===== src/rtl/mem_arb_pkg.sv =====
// Shared types for the memory port arbiter: FSM states, requester ids and the
// width helper for the read-latency counter.
package mem_arb_pkg;

  typedef enum logic [1:0] {
    IDLE  = 2'd0,
    ISSUE = 2'd1,
    WAIT  = 2'd2,
    RESP  = 2'd3
  } state_e;

  typedef enum logic [1:0] {
    ID_NONE = 2'd0,
    ID_F    = 2'd1,
    ID_D    = 2'd2,
    ID_S    = 2'd3
  } id_e;

  // The counter runs 0..lat-1, so it never needs more than clog2(lat) bits.
  function automatic int lat_cnt_w(input int lat);
    return (lat <= 2) ? 1 : $clog2(lat);
  endfunction

endpackage


===== src/rtl/mem_port_arbiter_if.sv =====
// Bundle of requester-side and memory-side signals of the memory port arbiter.
// slave = the arbiter itself; master = requesters plus the memory array.
interface mem_port_arbiter_if #(
  parameter int AW = 16,
  parameter int DW = 16
);
  // Handshake: a requester raises *_req with stable fields and holds them until
  // its *_done pulses for one cycle; req still high in the following IDLE cycle
  // is a fresh request. rd_data is valid only in the cycle of a read's done.
  logic          f_req;
  logic [AW-1:0] f_addr;
  logic          f_done;

  logic          d_req;
  logic          d_we;
  logic [AW-1:0] d_addr;
  logic [DW-1:0] d_wdata;
  logic          d_done;

  logic          s_req;
  logic          s_we;
  logic [AW-1:0] s_addr;
  logic [DW-1:0] s_wdata;
  logic          s_done;

  logic [DW-1:0] rd_data;
  logic          busy;
  logic [1:0]    gnt_id;

  logic [AW-1:0] mem_addr;
  logic [DW-1:0] mem_wdata;
  logic          mem_we;
  logic          mem_re;
  logic [DW-1:0] mem_rdata;

  modport slave (
    input  f_req, f_addr, d_req, d_we, d_addr, d_wdata,
           s_req, s_we, s_addr, s_wdata, mem_rdata,
    output f_done, d_done, s_done, rd_data, busy, gnt_id,
           mem_addr, mem_wdata, mem_we, mem_re
  );

  modport master (
    output f_req, f_addr, d_req, d_we, d_addr, d_wdata,
           s_req, s_we, s_addr, s_wdata, mem_rdata,
    input  f_done, d_done, s_done, rd_data, busy, gnt_id,
           mem_addr, mem_wdata, mem_we, mem_re
  );

endinterface


===== src/rtl/mem_arb_pick.sv =====
// Combinational winner select among fetch, load/store and stack requesters.
// MEM_ARB_RR_EN: round-robin after last_i; otherwise fixed priority S > D > F.
module mem_arb_pick
  import mem_arb_pkg::*;
(
  input  logic f_req_i,
  input  logic d_req_i,
  input  logic s_req_i,
  input  id_e  last_i,
  output id_e  win_o
);

`ifdef MEM_ARB_RR_EN
  // Search starts at the requester after the last owner, cyclic F -> D -> S.
  always_comb begin
    win_o = ID_NONE;
    case (last_i)
      ID_D: begin
        if      (s_req_i) win_o = ID_S;
        else if (f_req_i) win_o = ID_F;
        else if (d_req_i) win_o = ID_D;
      end
      ID_S: begin
        if      (f_req_i) win_o = ID_F;
        else if (d_req_i) win_o = ID_D;
        else if (s_req_i) win_o = ID_S;
      end
      default: begin
        if      (d_req_i) win_o = ID_D;
        else if (s_req_i) win_o = ID_S;
        else if (f_req_i) win_o = ID_F;
      end
    endcase
  end
`else
  logic unused_last;
  assign unused_last = ^last_i;

  always_comb begin
    win_o = ID_NONE;
    if      (s_req_i) win_o = ID_S;
    else if (d_req_i) win_o = ID_D;
    else if (f_req_i) win_o = ID_F;
  end
`endif

endmodule


===== src/rtl/mem_port_arbiter.sv =====
// Serialises fetch, load/store and stack accesses onto one memory port with
// registered outputs. MEM_ARB_RR_EN selects round-robin instead of S > D > F.
module mem_port_arbiter
  import mem_arb_pkg::*;
#(
  parameter int AW      = 16,
  parameter int DW      = 16,
  parameter int MEM_LAT = 1
) (
  input  logic                clk,
  input  logic                rst_b,
  mem_port_arbiter_if.slave   bus,
  output state_e              dbg_state_o
);

  localparam int CW = lat_cnt_w(MEM_LAT);

  state_e        state_q, state_d;
  id_e           owner_q, owner_d;
  id_e           pick;
  id_e           last;
  logic          we_q, we_d;
  logic [AW-1:0] addr_q, addr_d;
  logic [DW-1:0] wdata_q, wdata_d;
  logic [CW-1:0] cnt_q, cnt_d;

  logic          f_done_q, f_done_d;
  logic          d_done_q, d_done_d;
  logic          s_done_q, s_done_d;
  logic [DW-1:0] rd_data_q, rd_data_d;
  logic          busy_q, busy_d;
  logic [1:0]    gnt_q, gnt_d;
  logic [AW-1:0] mem_addr_q, mem_addr_d;
  logic [DW-1:0] mem_wdata_q, mem_wdata_d;
  logic          mem_we_q, mem_we_d;
  logic          mem_re_q, mem_re_d;

`ifdef MEM_ARB_RR_EN
  id_e ptr_q, ptr_d;

  always_comb begin
    ptr_d = ptr_q;
    if (state_q == IDLE && pick != ID_NONE) ptr_d = pick;
  end

  always_ff @(posedge clk or negedge rst_b) begin
    if (!rst_b) ptr_q <= ID_F;
    else        ptr_q <= ptr_d;
  end

  assign last = ptr_q;
`else
  assign last = ID_F;
`endif

  mem_arb_pick u_pick (
    .f_req_i (bus.f_req),
    .d_req_i (bus.d_req),
    .s_req_i (bus.s_req),
    .last_i  (last),
    .win_o   (pick)
  );

  always_comb begin
    state_d = state_q;
    owner_d = owner_q;
    we_d    = we_q;
    addr_d  = addr_q;
    wdata_d = wdata_q;
    cnt_d   = cnt_q;
    case (state_q)
      IDLE: begin
        if (pick != ID_NONE) begin
          state_d = ISSUE;
          owner_d = pick;
          case (pick)
            ID_F: begin
              we_d    = 1'b0;
              addr_d  = bus.f_addr;
              wdata_d = '0;
            end
            ID_D: begin
              we_d    = bus.d_we;
              addr_d  = bus.d_addr;
              wdata_d = bus.d_wdata;
            end
            default: begin
              we_d    = bus.s_we;
              addr_d  = bus.s_addr;
              wdata_d = bus.s_wdata;
            end
          endcase
        end
      end
      ISSUE: begin
        cnt_d = '0;
        if (we_q) state_d = RESP;
        else      state_d = WAIT;
      end
      WAIT: begin
        if (cnt_q == CW'(MEM_LAT - 1)) state_d = RESP;
        else                           cnt_d   = cnt_q + CW'(1);
      end
      default: state_d = IDLE;
    endcase
  end

  // Outputs are computed from the next state so every port comes from a flop.
  always_comb begin
    mem_re_d    = (state_d == ISSUE) && !we_d;
    mem_we_d    = (state_d == ISSUE) && we_d;
    mem_addr_d  = (state_d == ISSUE) ? addr_d : '0;
    mem_wdata_d = (state_d == ISSUE && we_d) ? wdata_d : '0;
    f_done_d    = (state_d == RESP) && (owner_d == ID_F);
    d_done_d    = (state_d == RESP) && (owner_d == ID_D);
    s_done_d    = (state_d == RESP) && (owner_d == ID_S);
    rd_data_d   = (state_d == RESP && state_q == WAIT) ? bus.mem_rdata : '0;
    busy_d      = (state_d != IDLE);
    gnt_d       = 2'd0;
    if (busy_d) gnt_d = owner_d;
  end

  always_ff @(posedge clk or negedge rst_b) begin
    if (!rst_b) begin
      state_q     <= IDLE;
      owner_q     <= ID_NONE;
      we_q        <= 1'b0;
      addr_q      <= '0;
      wdata_q     <= '0;
      cnt_q       <= '0;
      f_done_q    <= 1'b0;
      d_done_q    <= 1'b0;
      s_done_q    <= 1'b0;
      rd_data_q   <= '0;
      busy_q      <= 1'b0;
      gnt_q       <= 2'd0;
      mem_addr_q  <= '0;
      mem_wdata_q <= '0;
      mem_we_q    <= 1'b0;
      mem_re_q    <= 1'b0;
    end else begin
      state_q     <= state_d;
      owner_q     <= owner_d;
      we_q        <= we_d;
      addr_q      <= addr_d;
      wdata_q     <= wdata_d;
      cnt_q       <= cnt_d;
      f_done_q    <= f_done_d;
      d_done_q    <= d_done_d;
      s_done_q    <= s_done_d;
      rd_data_q   <= rd_data_d;
      busy_q      <= busy_d;
      gnt_q       <= gnt_d;
      mem_addr_q  <= mem_addr_d;
      mem_wdata_q <= mem_wdata_d;
      mem_we_q    <= mem_we_d;
      mem_re_q    <= mem_re_d;
    end
  end

  assign bus.f_done    = f_done_q;
  assign bus.d_done    = d_done_q;
  assign bus.s_done    = s_done_q;
  assign bus.rd_data   = rd_data_q;
  assign bus.busy      = busy_q;
  assign bus.gnt_id    = gnt_q;
  assign bus.mem_addr  = mem_addr_q;
  assign bus.mem_wdata = mem_wdata_q;
  assign bus.mem_we    = mem_we_q;
  assign bus.mem_re    = mem_re_q;
  assign dbg_state_o   = state_q;

endmodule


===== src/flat_wrapper.sv =====
// flat-port wrapper written by rule: the top's interface ports become plain ports
module mem_port_arbiter_flat import mem_arb_pkg::*;
#(
  parameter int AW      = 16,
  parameter int DW      = 16,
  parameter int MEM_LAT = 1
)
  (clk, rst_b, dbg_state_o, bus_f_req, bus_f_addr, bus_d_req, bus_d_we, bus_d_addr, bus_d_wdata, bus_s_req, bus_s_we, bus_s_addr, bus_s_wdata, bus_mem_rdata, bus_f_done, bus_d_done, bus_s_done, bus_rd_data, bus_busy, bus_gnt_id, bus_mem_addr, bus_mem_wdata, bus_mem_we, bus_mem_re);
  mem_port_arbiter_if #(.AW(AW), .DW(DW)) bus_i ();
  input  logic clk;
  input  logic rst_b;
  output state_e dbg_state_o;
  input wire logic [$bits(bus_i.f_req)-1:0] bus_f_req;
  input wire logic [$bits(bus_i.f_addr)-1:0] bus_f_addr;
  input wire logic [$bits(bus_i.d_req)-1:0] bus_d_req;
  input wire logic [$bits(bus_i.d_we)-1:0] bus_d_we;
  input wire logic [$bits(bus_i.d_addr)-1:0] bus_d_addr;
  input wire logic [$bits(bus_i.d_wdata)-1:0] bus_d_wdata;
  input wire logic [$bits(bus_i.s_req)-1:0] bus_s_req;
  input wire logic [$bits(bus_i.s_we)-1:0] bus_s_we;
  input wire logic [$bits(bus_i.s_addr)-1:0] bus_s_addr;
  input wire logic [$bits(bus_i.s_wdata)-1:0] bus_s_wdata;
  input wire logic [$bits(bus_i.mem_rdata)-1:0] bus_mem_rdata;
  output wire logic [$bits(bus_i.f_done)-1:0] bus_f_done;
  output wire logic [$bits(bus_i.d_done)-1:0] bus_d_done;
  output wire logic [$bits(bus_i.s_done)-1:0] bus_s_done;
  output wire logic [$bits(bus_i.rd_data)-1:0] bus_rd_data;
  output wire logic [$bits(bus_i.busy)-1:0] bus_busy;
  output wire logic [$bits(bus_i.gnt_id)-1:0] bus_gnt_id;
  output wire logic [$bits(bus_i.mem_addr)-1:0] bus_mem_addr;
  output wire logic [$bits(bus_i.mem_wdata)-1:0] bus_mem_wdata;
  output wire logic [$bits(bus_i.mem_we)-1:0] bus_mem_we;
  output wire logic [$bits(bus_i.mem_re)-1:0] bus_mem_re;
  assign bus_i.f_req = bus_f_req;
  assign bus_i.f_addr = bus_f_addr;
  assign bus_i.d_req = bus_d_req;
  assign bus_i.d_we = bus_d_we;
  assign bus_i.d_addr = bus_d_addr;
  assign bus_i.d_wdata = bus_d_wdata;
  assign bus_i.s_req = bus_s_req;
  assign bus_i.s_we = bus_s_we;
  assign bus_i.s_addr = bus_s_addr;
  assign bus_i.s_wdata = bus_s_wdata;
  assign bus_i.mem_rdata = bus_mem_rdata;
  assign bus_f_done = bus_i.f_done;
  assign bus_d_done = bus_i.d_done;
  assign bus_s_done = bus_i.s_done;
  assign bus_rd_data = bus_i.rd_data;
  assign bus_busy = bus_i.busy;
  assign bus_gnt_id = bus_i.gnt_id;
  assign bus_mem_addr = bus_i.mem_addr;
  assign bus_mem_wdata = bus_i.mem_wdata;
  assign bus_mem_we = bus_i.mem_we;
  assign bus_mem_re = bus_i.mem_re;
  mem_port_arbiter #(.AW(AW), .DW(DW), .MEM_LAT(MEM_LAT)) u_core (.clk(clk), .rst_b(rst_b), .bus(bus_i), .dbg_state_o(dbg_state_o));
endmodule

===== config.mk =====
export PLATFORM = asap7
export DESIGN_NAME = mem_port_arbiter_flat
export DESIGN_NICKNAME = d
export VERILOG_FILES = /design/src/rtl/mem_arb_pkg.sv /design/src/rtl/mem_port_arbiter_if.sv /design/src/rtl/mem_arb_pick.sv /design/src/rtl/mem_port_arbiter.sv /design/src/flat_wrapper.sv
export SDC_FILE = /design/constraint.sdc
export NUM_CORES = 1
export LEC_CHECK = 0
export ABC_AREA = 0
export BUFFER_PORTS_ARGS = -buffer_cell BUFx2_ASAP7_75t_R
export CAP_MARGIN = 20
export CORE_MARGIN = 1.2
export CORE_UTILIZATION = 42
export CORNER = BC
export CTS_BUF_LIST = BUFx4_ASAP7_75t_R BUFx8_ASAP7_75t_R
export DETAILED_ROUTE_END_ITERATION = 10
export PLACE_DENSITY = 0.74
export SYNTH_ARGS = -nofsm -noshare
export SYNTH_HDL_FRONTEND = slang
export SYNTH_SLANG_ARGS = --single-unit
export TNS_END_PERCENT = 1

===== constraint.sdc =====
# times in ps, capacitances in fF
create_clock -name clk -period 170 [get_ports clk]
set_input_delay 0 -clock clk [delete_from_list [all_inputs] [get_ports clk]]
set_output_delay 0 -clock clk [all_outputs]
set_load 1 [all_outputs]

; ---- Word level (Yosys, flattened, before mapping)
; Cells that the tools add are included.
; Widths: inputs -> output; s select.
[word_totals]
ff_bits = 94
in_bits = 103
output_inout_bits = 58
elab_cells = 61
[classes]
n_addsub = 1
eq_ne = 9
muxes = 24
n_reduce_logical = 11
[op_table]
columns = op, count
row1 = $mux 16, 7
row2 = $pmux 16 s2, 2
row3 = $mux 2, 7
row4 = $eq 2x2->1 const B, 5
row5 = $eq 2x1->1 const B, 4
row6 = $logic_and 1x1->1, 6
row7 = $pmux 2 s3, 1
row8 = $reduce_bool 2->1, 3
row9 = $mux 1, 5
row10 = $pmux 1 s2, 2
row11 = $logic_not 2->1, 1
row12 = $add 1x1->1 const B, 1
row13 = $logic_not 1->1, 1

; ---- Logic depth before layout (Yosys ltp)
; Gate-level depths: netlist of run 1.
[logic_depth]
word_depth = 9
mapped_depth = 7
ltp_nobuf = 5

; ---- Cells and area by module
; From an unflattened synthesis of run 1, not the netlist that was laid out.
[unflattened]
cells_unflattened = 319
area_unflattened_um2 = 47.064
[modules_own_cells]
columns = module, instances, cells_per_inst, area_per_inst_um2, seq_area_each_um2
row1 = mem_port_arbiter, 1, 316, 46.816, 23.124
row2 = mem_arb_pick, 1, 3, 0.248, 0.000

; ---- Least setup slack after synthesis of run 1
; OpenSTA, ideal clock, no wires.
[synth_timing]
path_type = reg2reg
startpoint = reg u_core.state_q[1] (netlist: u_core.dbg_state_o[1])
endpoint = reg u_core.mem_wdata_q[10] (netlist: u_core.bus.mem_wdata[10])
setup_ps = 14.6
arrival_ps = 150.6
required_ps = 155.4
setup_slack_ps = 4.8
stages_incl_launch_ff = 7
n_path_buf = 3
period_less_slack_ps = 165.2
path_cell_list = DFFASRHQNx1 -> BUFx2 -> AND3x1 -> BUFx6f -> OA21x2 -> BUFx6f -> OA21x2
[synth_via]
elab_chain_len = 5
word_cells_on_any_way = 11
cone_classes = eq/ne (3) / mux (6) / reduce/logical (2)
[synth_rtl]
columns = element, line_no
row1 = from (decl), mem_port_arbiter.sv:18  ; state_e state_q, state_d;
row2 = from (signal assigned), mem_port_arbiter.sv:142  ; state_q <= state_d;
row3 = "$eq 2x2->1, or another cell as far along", mem_port_arbiter.sv:71  ; case (state_q)
row4 = $pmux 2 s3, mem_port_arbiter.sv:71
row5 = $eq 2x1->1, -
row6 = $logic_and 1x1->1 *, -
row7 = net u_core.mem_we_d, mem_port_arbiter.sv:35  ; logic mem_we_q, mem_we_d;
row8 = $mux 16 *, mem_port_arbiter.sv:113  ; mem_wdata_d = (state_d == ISSUE && we_d) ? wdata_d : '0;
row9 = net u_core.mem_wdata_d[10], mem_port_arbiter.sv:34  ; logic [DW-1:0] mem_wdata_q, mem_wdata_d;
row10 = to (signal assigned), mem_port_arbiter.sv:155  ; mem_wdata_q <= mem_wdata_d;
row11 = to (decl), mem_port_arbiter.sv:34
; Mark *: on every way through the listed nets, which the timed path passes. The rest lies on a longest branch.
; A chain may end at the register's enable or synchronous reset.

; ---- Worst setup path in the final report of run 1
[layout_timing]
startpoint = reg u_core.state_q[1] (netlist: u_core.dbg_state_o[1])
endpoint = reg u_core.mem_wdata_q[10] (netlist: u_core.bus.mem_wdata[10])
[layout_via]
elab_chain_len = 5
word_cells_on_any_way = 11
cone_classes = eq/ne (3) / mux (6) / reduce/logical (2)
[layout_rtl]
columns = element, line_no
row1 = "$eq 2x2->1, or another cell as far along", mem_port_arbiter.sv:71
row2 = $pmux 2 s3, mem_port_arbiter.sv:71
row3 = $eq 2x1->1, mem_port_arbiter.sv:113
row4 = $logic_and 1x1->1, mem_port_arbiter.sv:113
row5 = $mux 16 *, mem_port_arbiter.sv:113
row6 = net u_core.mem_wdata_d[10], mem_port_arbiter.sv:34
; Marked as above.

==> results.cfg, run 1 <==
[sta]
slew_headroom_pct = 73.9
hold-worst-slack_ps = 1.29
setup_tns_ps = 0
fin_ws_ps = 3.59
clock.fmax_mhz = 6010
slew_viol_final = 0
hold_viol_final = 0
worst_pin_slew_ps = 83.5
finalSetupViolations = 0
finClkSkew_ps = 2.67
period_share_pct = 97.9
period_minus_slack_ps = 166

[worst_setup_path]
critical_path_class = flop to flop
max_stage_delay_ps = 44
cp_common_cell = OA21x2
cp_slowest_cell = DFFASRHQNx1
worstPathCellList = BUFx3, AND3x1, OA21x2, OA21x2, BUFx2
cp_data_arrival_time_ps = 200
cp_data_required_time_ps = 203
crit_path_max_fanout = 17
critPathCaptureType = flop
critPathLaunchType = flop

[die]
dieArea_um2 = 152
chipHeight_um = 12.3
start_util_pct = 43.3
floorplan.rows = 36
num_io_pins = 161
die_x_um = 12.3
core_area_um2 = 95.5

[synth]
yosys_warnings = 1
synth_area_leaders = DFFASRHQNx1 56%, AND3x1 12%, OA21x2 8.6%
synth_cell_types = 21
syn_avg_cell_area_um2 = 0.144
synth_top_area_cell = DFFASRHQNx1
synthArstFlopShare_pct = 100
synthFlopType = DFFASRHQNx1
synth_most_common_cell = INVx1
ys_seq_area_share_pct = 55.9
synth_commonest_cells = 62 x INVx1, 61 x DFFASRHQNx1, 55 x AND3x1, 35 x OA21x2, 18 x AND2x2
ys_ff_latch = 61
syn-instance-count = 287
synth_top_area_share_pct = 55.9
syn_area_um2 = 41.3

[cts]
cts-resized-gates = 0
clk_path_buf_depth = 2
clkSinkCount = 61
clock_latency_ps = 45
cts_tree = done
cts_inserted_buffers = 9
clk_pin_slew_ps = 16
htreeDepth = 3
root_buffer = BUFx4

[detailed_routing]
wl_m4_um = 159
vias = 4660
routed_wl_mm = 1.40
wire_per_inst_um = 1.70
m2_length_um = 350
drt_iter0_drc = 75
routed_via_density = 5.68
final_antenna_net_count = 0
dr_wl_m3_um = 752
drc = 0
drt_first_pass_iters = 4

[hold_path]
hold_class = input port to flop

[power_and_ir_drop]
power_switching_w = 0.000670
combPwrFrac_pct = 47.4
seq_power_share_pct = 33.5
p_int_w = 0.00127
power_leakage_nw = 39.4
finalPower_w = 0.00194
peakVddDrop_uv = 10100
p_sw_share_pct = 34.6
p_per_area_mw_per_mm2 = 25600
pwr-share-clk_pct = 19.1

[finish]
n_antenna_cell = 0
fill_cells = 413
drive_gt1_share_pct = 63.6
nNetsFinal = 846
area_delta_synth_final_pct = 82.8
stdcell_count = 820

[global_route]
grt_pass1_vias = 4137
grt_max_degree = 39
grt_overflow = 0
track_usage_pct = 9.30
grt_pass1_wl_mm = 1.81

[job]
maxCapViolations = 0

[placed_design]
hpwlAfterDp_um = 795
place_inst = 570
port_buffers = 160
gp_congestion = 0.556
pre_cts_ws_ps = 18.2

[status]
status = completed
-- metal layers --
layer,up-vias,track usage [%],part of all wire (%)
M1,1782,-,-
M2,2357,15.0,25
M3,395,20.8,54
M4,126,4.16,11
M5,0,5.60,9.6
M6,0,0,0
M7,-,0,0
-- worst max-delay path: cells and delay by family (launching register included) --
family	cells	cell delay (ps)
AND/OR/NAND/NOR	1	20
buffers and inverters	2	29
AO/OA/AOI/OAI	2	57
flip-flops	1	44
-- kinds of logic after synthesis --
kind of cell,after synthesis,synth area share [%]
compound gates,57,14.8
xor+xnor,1,0.388
buf+inv,81,10.4
flops,61,55.9
other cells,1,0.106
simple gates,86,18.4
-- worst paths after layout --
path                       slack, ps                   from  cells after the start                        to
max reg2reg                        4  u_core.dbg_state_o[1]                      5  u_core.bus.mem_wdata[10]
max                                4  u_core.dbg_state_o[1]                      5  u_core.bus.mem_wdata[10]
min reg2reg                       39            u_core.we_q                      1               u_core.we_q
min                                1         bus_s_wdata[1]                      5   u_core.bus.mem_wdata[1]
max in group asynchronous        136                  rst_b                      5    u_core.bus.mem_addr[2]
min in group asynchronous          5                  rst_b                      5     u_core.bus.rd_data[7]
-- metrics by stage --
stage | util, % | instance area, µm²
2_1_floorplan | - | 44.0
3_3_place_gp | 59.7 | 57.0
3_5_place_dp | 59.7 | 57.0
4_1_cts | 70.4 | 67.3
5_1_grt | 79.1 | 75.6
6_report | 79.1 | 75.6
-- state kept, by name, indices dropped and copies added, names as in the netlist --
register / flops
u_core.bus.busy: 1
u_core.bus.mem_addr: 16
u_core.bus.s_done: 1
u_core.bus.mem_re: 1
u_core.bus.f_done: 1
u_core.bus.mem_wdata: 16
u_core.bus.d_done: 1
u_core.dbg_state_o: 2
u_core.owner_q: 2
u_core.bus.gnt_id: 2
u_core.bus.rd_data: 16
u_core.bus.mem_we: 1
u_core.we_q: 1
-- timing repair --
item,in CTS,in global routing
hold endpoints to repair,78,54
setup buffers,0,1
hold buffers,120,113
endpoints found under the setup margin,0,1
-- power by group through the flow --
stage | Combinational (W) | Sequential, W | Clock, W
3_3_place_gp | 0.000695 | 0.000661 | 0
6_report | 0.000918 | 0.000650 | 0.000370
3_5_place_dp | 0.000701 | 0.000663 | 0
4_1_cts | 0.000806 | 0.000651 | 0.000369
2_1_floorplan | 0.000472 | 0.000655 | 0
5_1_grt | 0.000961 | 0.000657 | 0.000385
-- cells in the final DEF (no fill, tap or decap) --
master / netlist / layout
INVx2: 1 / 3
OAI22x1: 1 / 1
AO32x1: 16 / 16
BUFx6f: 3 / 1
AND2x2: 18 / 18
AND3x1: 55 / 55
OR2x2: 2 / 2
BUFx4: 0 / 10
NAND2x1: 4 / 4
AOI21x1: 1 / 1
OAI21x1: 2 / 2
NOR3x1: 1 / 1
INVx5: 0 / 1
BUFx3: 1 / 9
AO21x1: 2 / 2
NOR2x1: 3 / 3
INVx1: 62 / 62
TIEHIx1: 1 / 61
XOR2x2: 1 / 1
INVx4: 0 / 2
BUFx2: 14 / 393
OR3x1: 3 / 3
INVx3: 0 / 1
DFFASRHQNx1: 61 / 61
OA21x2: 35 / 35
-- layout make-up --
type / instances / area (µm²) / share of cell area [%]
timing repair buffer: 403 / 29.6 / 39.1
sequential: 61 / 23.1 / 30.6
multi-input combinational: 144 / 13.9 / 18.3
inverter: 63 / 2.77 / 3.66
tie: 61 / 2.67 / 3.53
tap: 72 / 2.10 / 2.78
clock buffer: 10 / 1.02 / 1.35
clock inverter: 6 / 0.467 / 0.617
Power figures use the tool's default switching activity.
==> run 2, diff against run 1 <==
--- a/config.mk
+++ b/config.mk
@@ -13,7 +13,8 @@
 export CORNER = BC
 export CTS_BUF_LIST = BUFx4_ASAP7_75t_R BUFx8_ASAP7_75t_R
 export DETAILED_ROUTE_END_ITERATION = 10
-export PLACE_DENSITY = 0.74
+export PLACE_DENSITY = 0.72
+export SLEW_MARGIN = 40
 export SYNTH_ARGS = -nofsm -noshare
 export SYNTH_HDL_FRONTEND = slang
 export SYNTH_SLANG_ARGS = --single-unit
==> run 2 against run 1 <==
Clock skew fell by 0.51 ps. Setup slack improved by 2.0 ps. Sequential power barely moved. Largest cell class unchanged. Clock power rose by 1%. Wire length fell by 2.1%. Maximum frequency rose by 1.2%. Register-to-register slack improved by 2 ps. Total power rose by 0.24%. Utilization rose by 0.23 points.
==> results.cfg, run 2 (synthesis gave the netlist of run 1 again) <==
[worst_setup_path]
max_stage_delay_ps = 44
critPathCaptureType = output pin
critical_path_class = flop to output pin
critPathLaunchType = flop
cp_data_arrival_time_ps = 164
reg2reg_from = u_core.dbg_state_o[0]
worstPathCellList = BUFx3, INVx1, BUFx3, BUFx2
cp_data_required_time_ps = 170
crit_start = u_core.dbg_state_o[1]
crit_path_max_fanout = 17
cp_slowest_cell = DFFASRHQNx1
cp_common_cell = BUFx3

[hold_path]
hp-start = bus_d_wdata[7]
hold_class = input port to flop

[global_route]
grt_pass1_wl_mm = 1.75
track_usage_pct = 8.98
grt_max_degree = 44
grt_overflow = 0
grt_pass1_vias = 4076

[sta]
finalSetupViolations = 0
slew_headroom_pct = 73.2
finClkSkew_ps = 2.15
period_share_pct = 96.7
hold_viol_final = 0
worst_pin_slew_ps = 85.9
grt_setup_unrepaired = no
period_minus_slack_ps = 164
clock.fmax_mhz = 6080
fin_ws_ps = 5.54
slew_viol_final = 0
setup_tns_ps = 0

[finish]
nNetsFinal = 849
multi_input_area_um2 = 13.9
stdcell_count = 823
area_delta_synth_final_pct = 83.4
final_common_cell = BUFx2
drive_gt1_share_pct = 63.8
n_antenna_cell = 0
fill_cells = 428
final-seq-area_um2 = 23.1
mostFrequentLayoutCells = 396 x BUFx2, 62 x INVx1, 61 x DFFASRHQNx1, 61 x TIEHIx1, 55 x AND3x1

[power_and_ir_drop]
power_leakage_nw = 39.5
peakVddDrop_uv = 9700
p_per_area_mw_per_mm2 = 25600

[detailed_routing]
routed_via_density = 5.55
final_antenna_net_count = 0
drc = 0
vias = 4564
drt_first_pass_iters = 4
routed_wl_mm = 1.37
drt_iter0_drc = 111
wire_per_inst_um = 1.66

[die]
start_util_pct = 43.3
chipHeight_um = 12.3
core_area_um2 = 95.5
floorplan.rows = 36
die_x_um = 12.3
num_io_pins = 161
dieArea_um2 = 152

[status]
status = completed

[cts]
root_buffer = BUFx4
cts_tree = done
htreeDepth = 3
clk_pin_slew_ps = 17
clock_latency_ps = 45
clkSinkCount = 61
cts-resized-gates = 0
cts_inserted_buffers = 9
clk_path_buf_depth = 2

[placed_design]
place_inst = 570
port_buffers = 160
gp_congestion = 0.563
pre_cts_ws_ps = 15.7
hpwlAfterDp_um = 794

[job]
maxCapViolations = 0
## run 2: stage by stage
step	power [W]	hold slack [ps]	util (%)	area [µm²]
final	0.00194	1.38	79.4	75.8
after floorplan	0.00113	-16.9	-	44.0
after detailed placement	0.00136	7.87	59.7	57.0
after CTS	0.00183	-19.9	70.5	67.3
after global placement	0.00136	7.31	59.7	57.0
after global routing	0.00200	0.495	79.4	75.8
## run 2: metal layers
layer / wire length [µm] / global-route usage, % / up-vias
M1: - / - / 1788
M5: 130 / 5.70 / 2
M7: 0 / 0 / -
M2: 357 / 14.4 / 2280
M6: 0 / 0 / 0
M3: 729 / 20.0 / 362
M4: 151 / 3.87 / 132
## run 2: critical path, delay by kind of cell (launching register included)
kind | cells | cell delay, ps
buffers and inverters | 4 | 72
flip-flops | 1 | 44
## run 2: worst paths after layout
check / end / slack (ps) / cells after the start
worst max-delay path: dbg_state_o[1] / 6 / 4
worst min-delay path: u_core.bus.mem_wdata[7] / 1 / 5
worst max register to register: u_core.bus.gnt_id[0] / 6 / 5
worst min register to register: u_core.we_q / 40 / 1
max in group asynchronous: u_core.bus.mem_addr[3] / 140 / 5
min in group asynchronous: u_core.bus.mem_addr[14] / 3 / 5
## run 2: repair_timing
| item | in CTS | in global routing |
|---|---|---|
| endpoints found under the setup margin | 0 | 1 |
| setup buffers | 0 | 1 |
| hold buffers | 121 | 115 |
| hold endpoints to repair | 74 | 55 |
## run 2: final cells by class
| type | instances | area share (%) |
|---|---|---|
| clock buffer | 10 | 1.35 |
| clock inverter | 6 | 0.615 |
| inverter | 63 | 3.65 |
| multi-input combinational | 144 | 18.3 |
| sequential | 61 | 30.5 |
| tap | 72 | 2.77 |
| tie | 61 | 3.52 |
| timing repair buffer | 406 | 39.3 |
## run 2: where the power goes
group	internal (W)	total (W)	switching, W
combinational	0.000512	0.000919	0.000407
clock	0.000158	0.000374	0.000215
sequential	0.000599	0.000650	0.0000506
total	0.00127	0.00194	0.000673
==> run 3, diff against run 2 <==
--- a/config.mk
+++ b/config.mk
@@ -9,11 +9,11 @@
 export BUFFER_PORTS_ARGS = -buffer_cell BUFx2_ASAP7_75t_R
 export CAP_MARGIN = 20
 export CORE_MARGIN = 1.2
-export CORE_UTILIZATION = 42
+export CORE_UTILIZATION = 30
 export CORNER = BC
 export CTS_BUF_LIST = BUFx4_ASAP7_75t_R BUFx8_ASAP7_75t_R
 export DETAILED_ROUTE_END_ITERATION = 10
-export PLACE_DENSITY = 0.72
+export PLACE_DENSITY = 0.55
 export SLEW_MARGIN = 40
 export SYNTH_ARGS = -nofsm -noshare
 export SYNTH_HDL_FRONTEND = slang
==> run 3 against run 2 <==
Design area grew 2.5%. Sequential share of layout area down 0.76 points. Critical endpoint is now u_core.bus.mem_wdata[10]. Combinational power is essentially flat. Clock skew about the same. Sequential power is essentially flat. Via count decreased by 1.6%. Largest power group unchanged. Die area grew 32%. Global-route usage fell by 2.0 points. Setup slack improved by 0.53 ps. Largest cell class unchanged.
==> results.cfg, run 3 (synthesis gave the netlist of run 1 again) <==
[die]
dieArea_um2 = 200
die_x_um = 14.1
floorplan.rows = 42
core_area_um2 = 132
chipHeight_um = 14.1
start_util_pct = 31.3
num_io_pins = 161

[detailed_routing]
wire_per_inst_um = 1.48
drt_iter0_drc = 111
dr_wl_m3_um = 625
routed_via_density = 5.27
final_antenna_net_count = 0
wl_m4_um = 110
m2_length_um = 371
routed_wl_mm = 1.26
drt_first_pass_iters = 4
drc = 0
vias = 4492

[worst_setup_path]
cp_common_cell = OA21x2
cp_data_required_time_ps = 204
worst_path_dominant_cell_family = compound AO/OA/AOI/OAI gates
worstPathCellList = BUFx3, AND3x1, OA21x2, OA21x2, BUFx2
crit_path_max_fanout = 17
critical_path_class = flop to flop
cp_slowest_cell = DFFASRHQNx1
critPathCaptureType = flop
critPathLaunchType = flop
cp_num_buf_inv = 2
max_stage_delay_ps = 44
r2r_setup_slack_ps = 6
cp_data_arrival_time_ps = 198

[sta]
worst_pin_slew_ps = 84.0
slew_headroom_pct = 73.7
clock.fmax_mhz = 6100
finalSetupViolations = 0
fin_ws_ps = 6.08
period_minus_slack_ps = 164
slew_viol_final = 0
finClkSkew_ps = 2.14
hold-worst-slack_ps = 2.39
hold_viol_final = 0
period_share_pct = 96.4

[placed_design]
pre_cts_ws_ps = 11.6
gp_congestion = 0.544
place_inst = 584
hpwlAfterDp_um = 859
dpl_cell_area_um2 = 57.6
port_buffers = 160

[cts]
cts_tree = done
htreeDepth = 3
cts_inserted_buffers = 9
clock_latency_ps = 45
clkSinkCount = 61
clk_pin_slew_ps = 15
clk_path_buf_depth = 2
root_buffer = BUFx4

[global_route]
track_usage_pct = 7.03
grt_max_degree = 27
grt_pass1_wl_mm = 1.77
grt_pass1_vias = 3976
grt_overflow = 0

[hold_path]
hold_class = input port to flop

[power_and_ir_drop]
peakVddDrop_uv = 6010
p_per_area_mw_per_mm2 = 25100
power_leakage_nw = 40.7

[finish]
stdcell_count = 853
n_antenna_cell = 0
nNetsFinal = 867
final_area_um2 = 77.7
drive_gt1_share_pct = 64.6
mostFrequentLayoutCells = 406 x BUFx2, 62 x INVx1, 61 x DFFASRHQNx1, 61 x TIEHIx1, 55 x AND3x1
final_common_cell = BUFx2
area_delta_synth_final_pct = 88.0

[job]
maxCapViolations = 0

[status]
status = completed
run 3: changes by cell type in the layout (fill, tap and decap cells not counted):
| cell | before | now |
|---|---|---|
| BUFx2 | 396 | 406 |
| BUFx3 | 9 | 15 |
| BUFx4 | 10 | 9 |
| BUFx4f | 0 | 1 |
| BUFx6f | 1 | 2 |
| BUFx8 | 0 | 1 |
| INVx3 | 1 | 2 |
| INVx4 | 2 | 1 |
run 3: report_power, final:
group / internal (W) / switching [W] / total, W
logic: 0.000523 / 0.000398 / 0.000920
registers: 0.000600 / 0.0000510 / 0.000651
clock network: 0.000170 / 0.000211 / 0.000381
run 3: through the flow:
stage	utilization, %	total power (W)	setup TNS [ps]
final	58.8	0.00195	0
after global routing	58.8	0.00203	-1.81
after CTS	51.6	0.00186	0
after detailed placement	43.6	0.00137	0
after global placement	43.6	0.00137	0
after floorplan	-	0.00113	0
run 3: final timing paths:
| path | startpoint | endpoint | cells after the start |
|---|---|---|---|
| max | u_core.dbg_state_o[1] | u_core.bus.mem_wdata[10] | 5 |
| min | bus_f_req | u_core.we_q | 5 |
| max reg2reg | u_core.dbg_state_o[1] | u_core.bus.mem_wdata[10] | 5 |
| min reg2reg | u_core.we_q | u_core.we_q | 1 |
| max in group asynchronous | rst_b | u_core.bus.gnt_id[1] | 6 |
| min in group asynchronous | rst_b | u_core.bus.mem_addr[15] | 6 |
run 3: cell type report:
class / count / area, µm²
Clock inverter: 6 / 0.452
Fill cell: 736 / 54.5
Sequential cell: 61 / 23.1
Multi-Input combinational cell: 144 / 13.9
Tie cell: 61 / 2.67
Tap cell: 84 / 2.45
Timing Repair Buffer: 424 / 31.3
Clock buffer: 10 / 1.09
Inverter: 63 / 2.77
run 3: timing repair:
action	4_1_cts	5_1_grt
endpoints found under the setup margin	1	14
pin swaps	0	0
cloned	0	0
endpoints found under the hold margin	81	56
setup buffers	1	1
hold buffers	123	128
gates resized for setup	0	6
run 3: worst reg2reg max path, stage by stage, from the launching register on:
cell and delay (ps):
DFFASRHQNx1 44, BUFx3 17, AND3x1 21, OA21x2 33, OA21x2 25, BUFx2 12
run 3: routing by layer:
layer / share of wire, % / track usage (%) / up-vias
M1: - / - / 1824
M4: 8.7 / 2.85 / 136
M6: 0.16 / 0 / 0
M7: 0 / 0 / -
M5: 12 / 5.49 / 4
M2: 29 / 12.5 / 2249
M3: 50 / 14.0 / 279
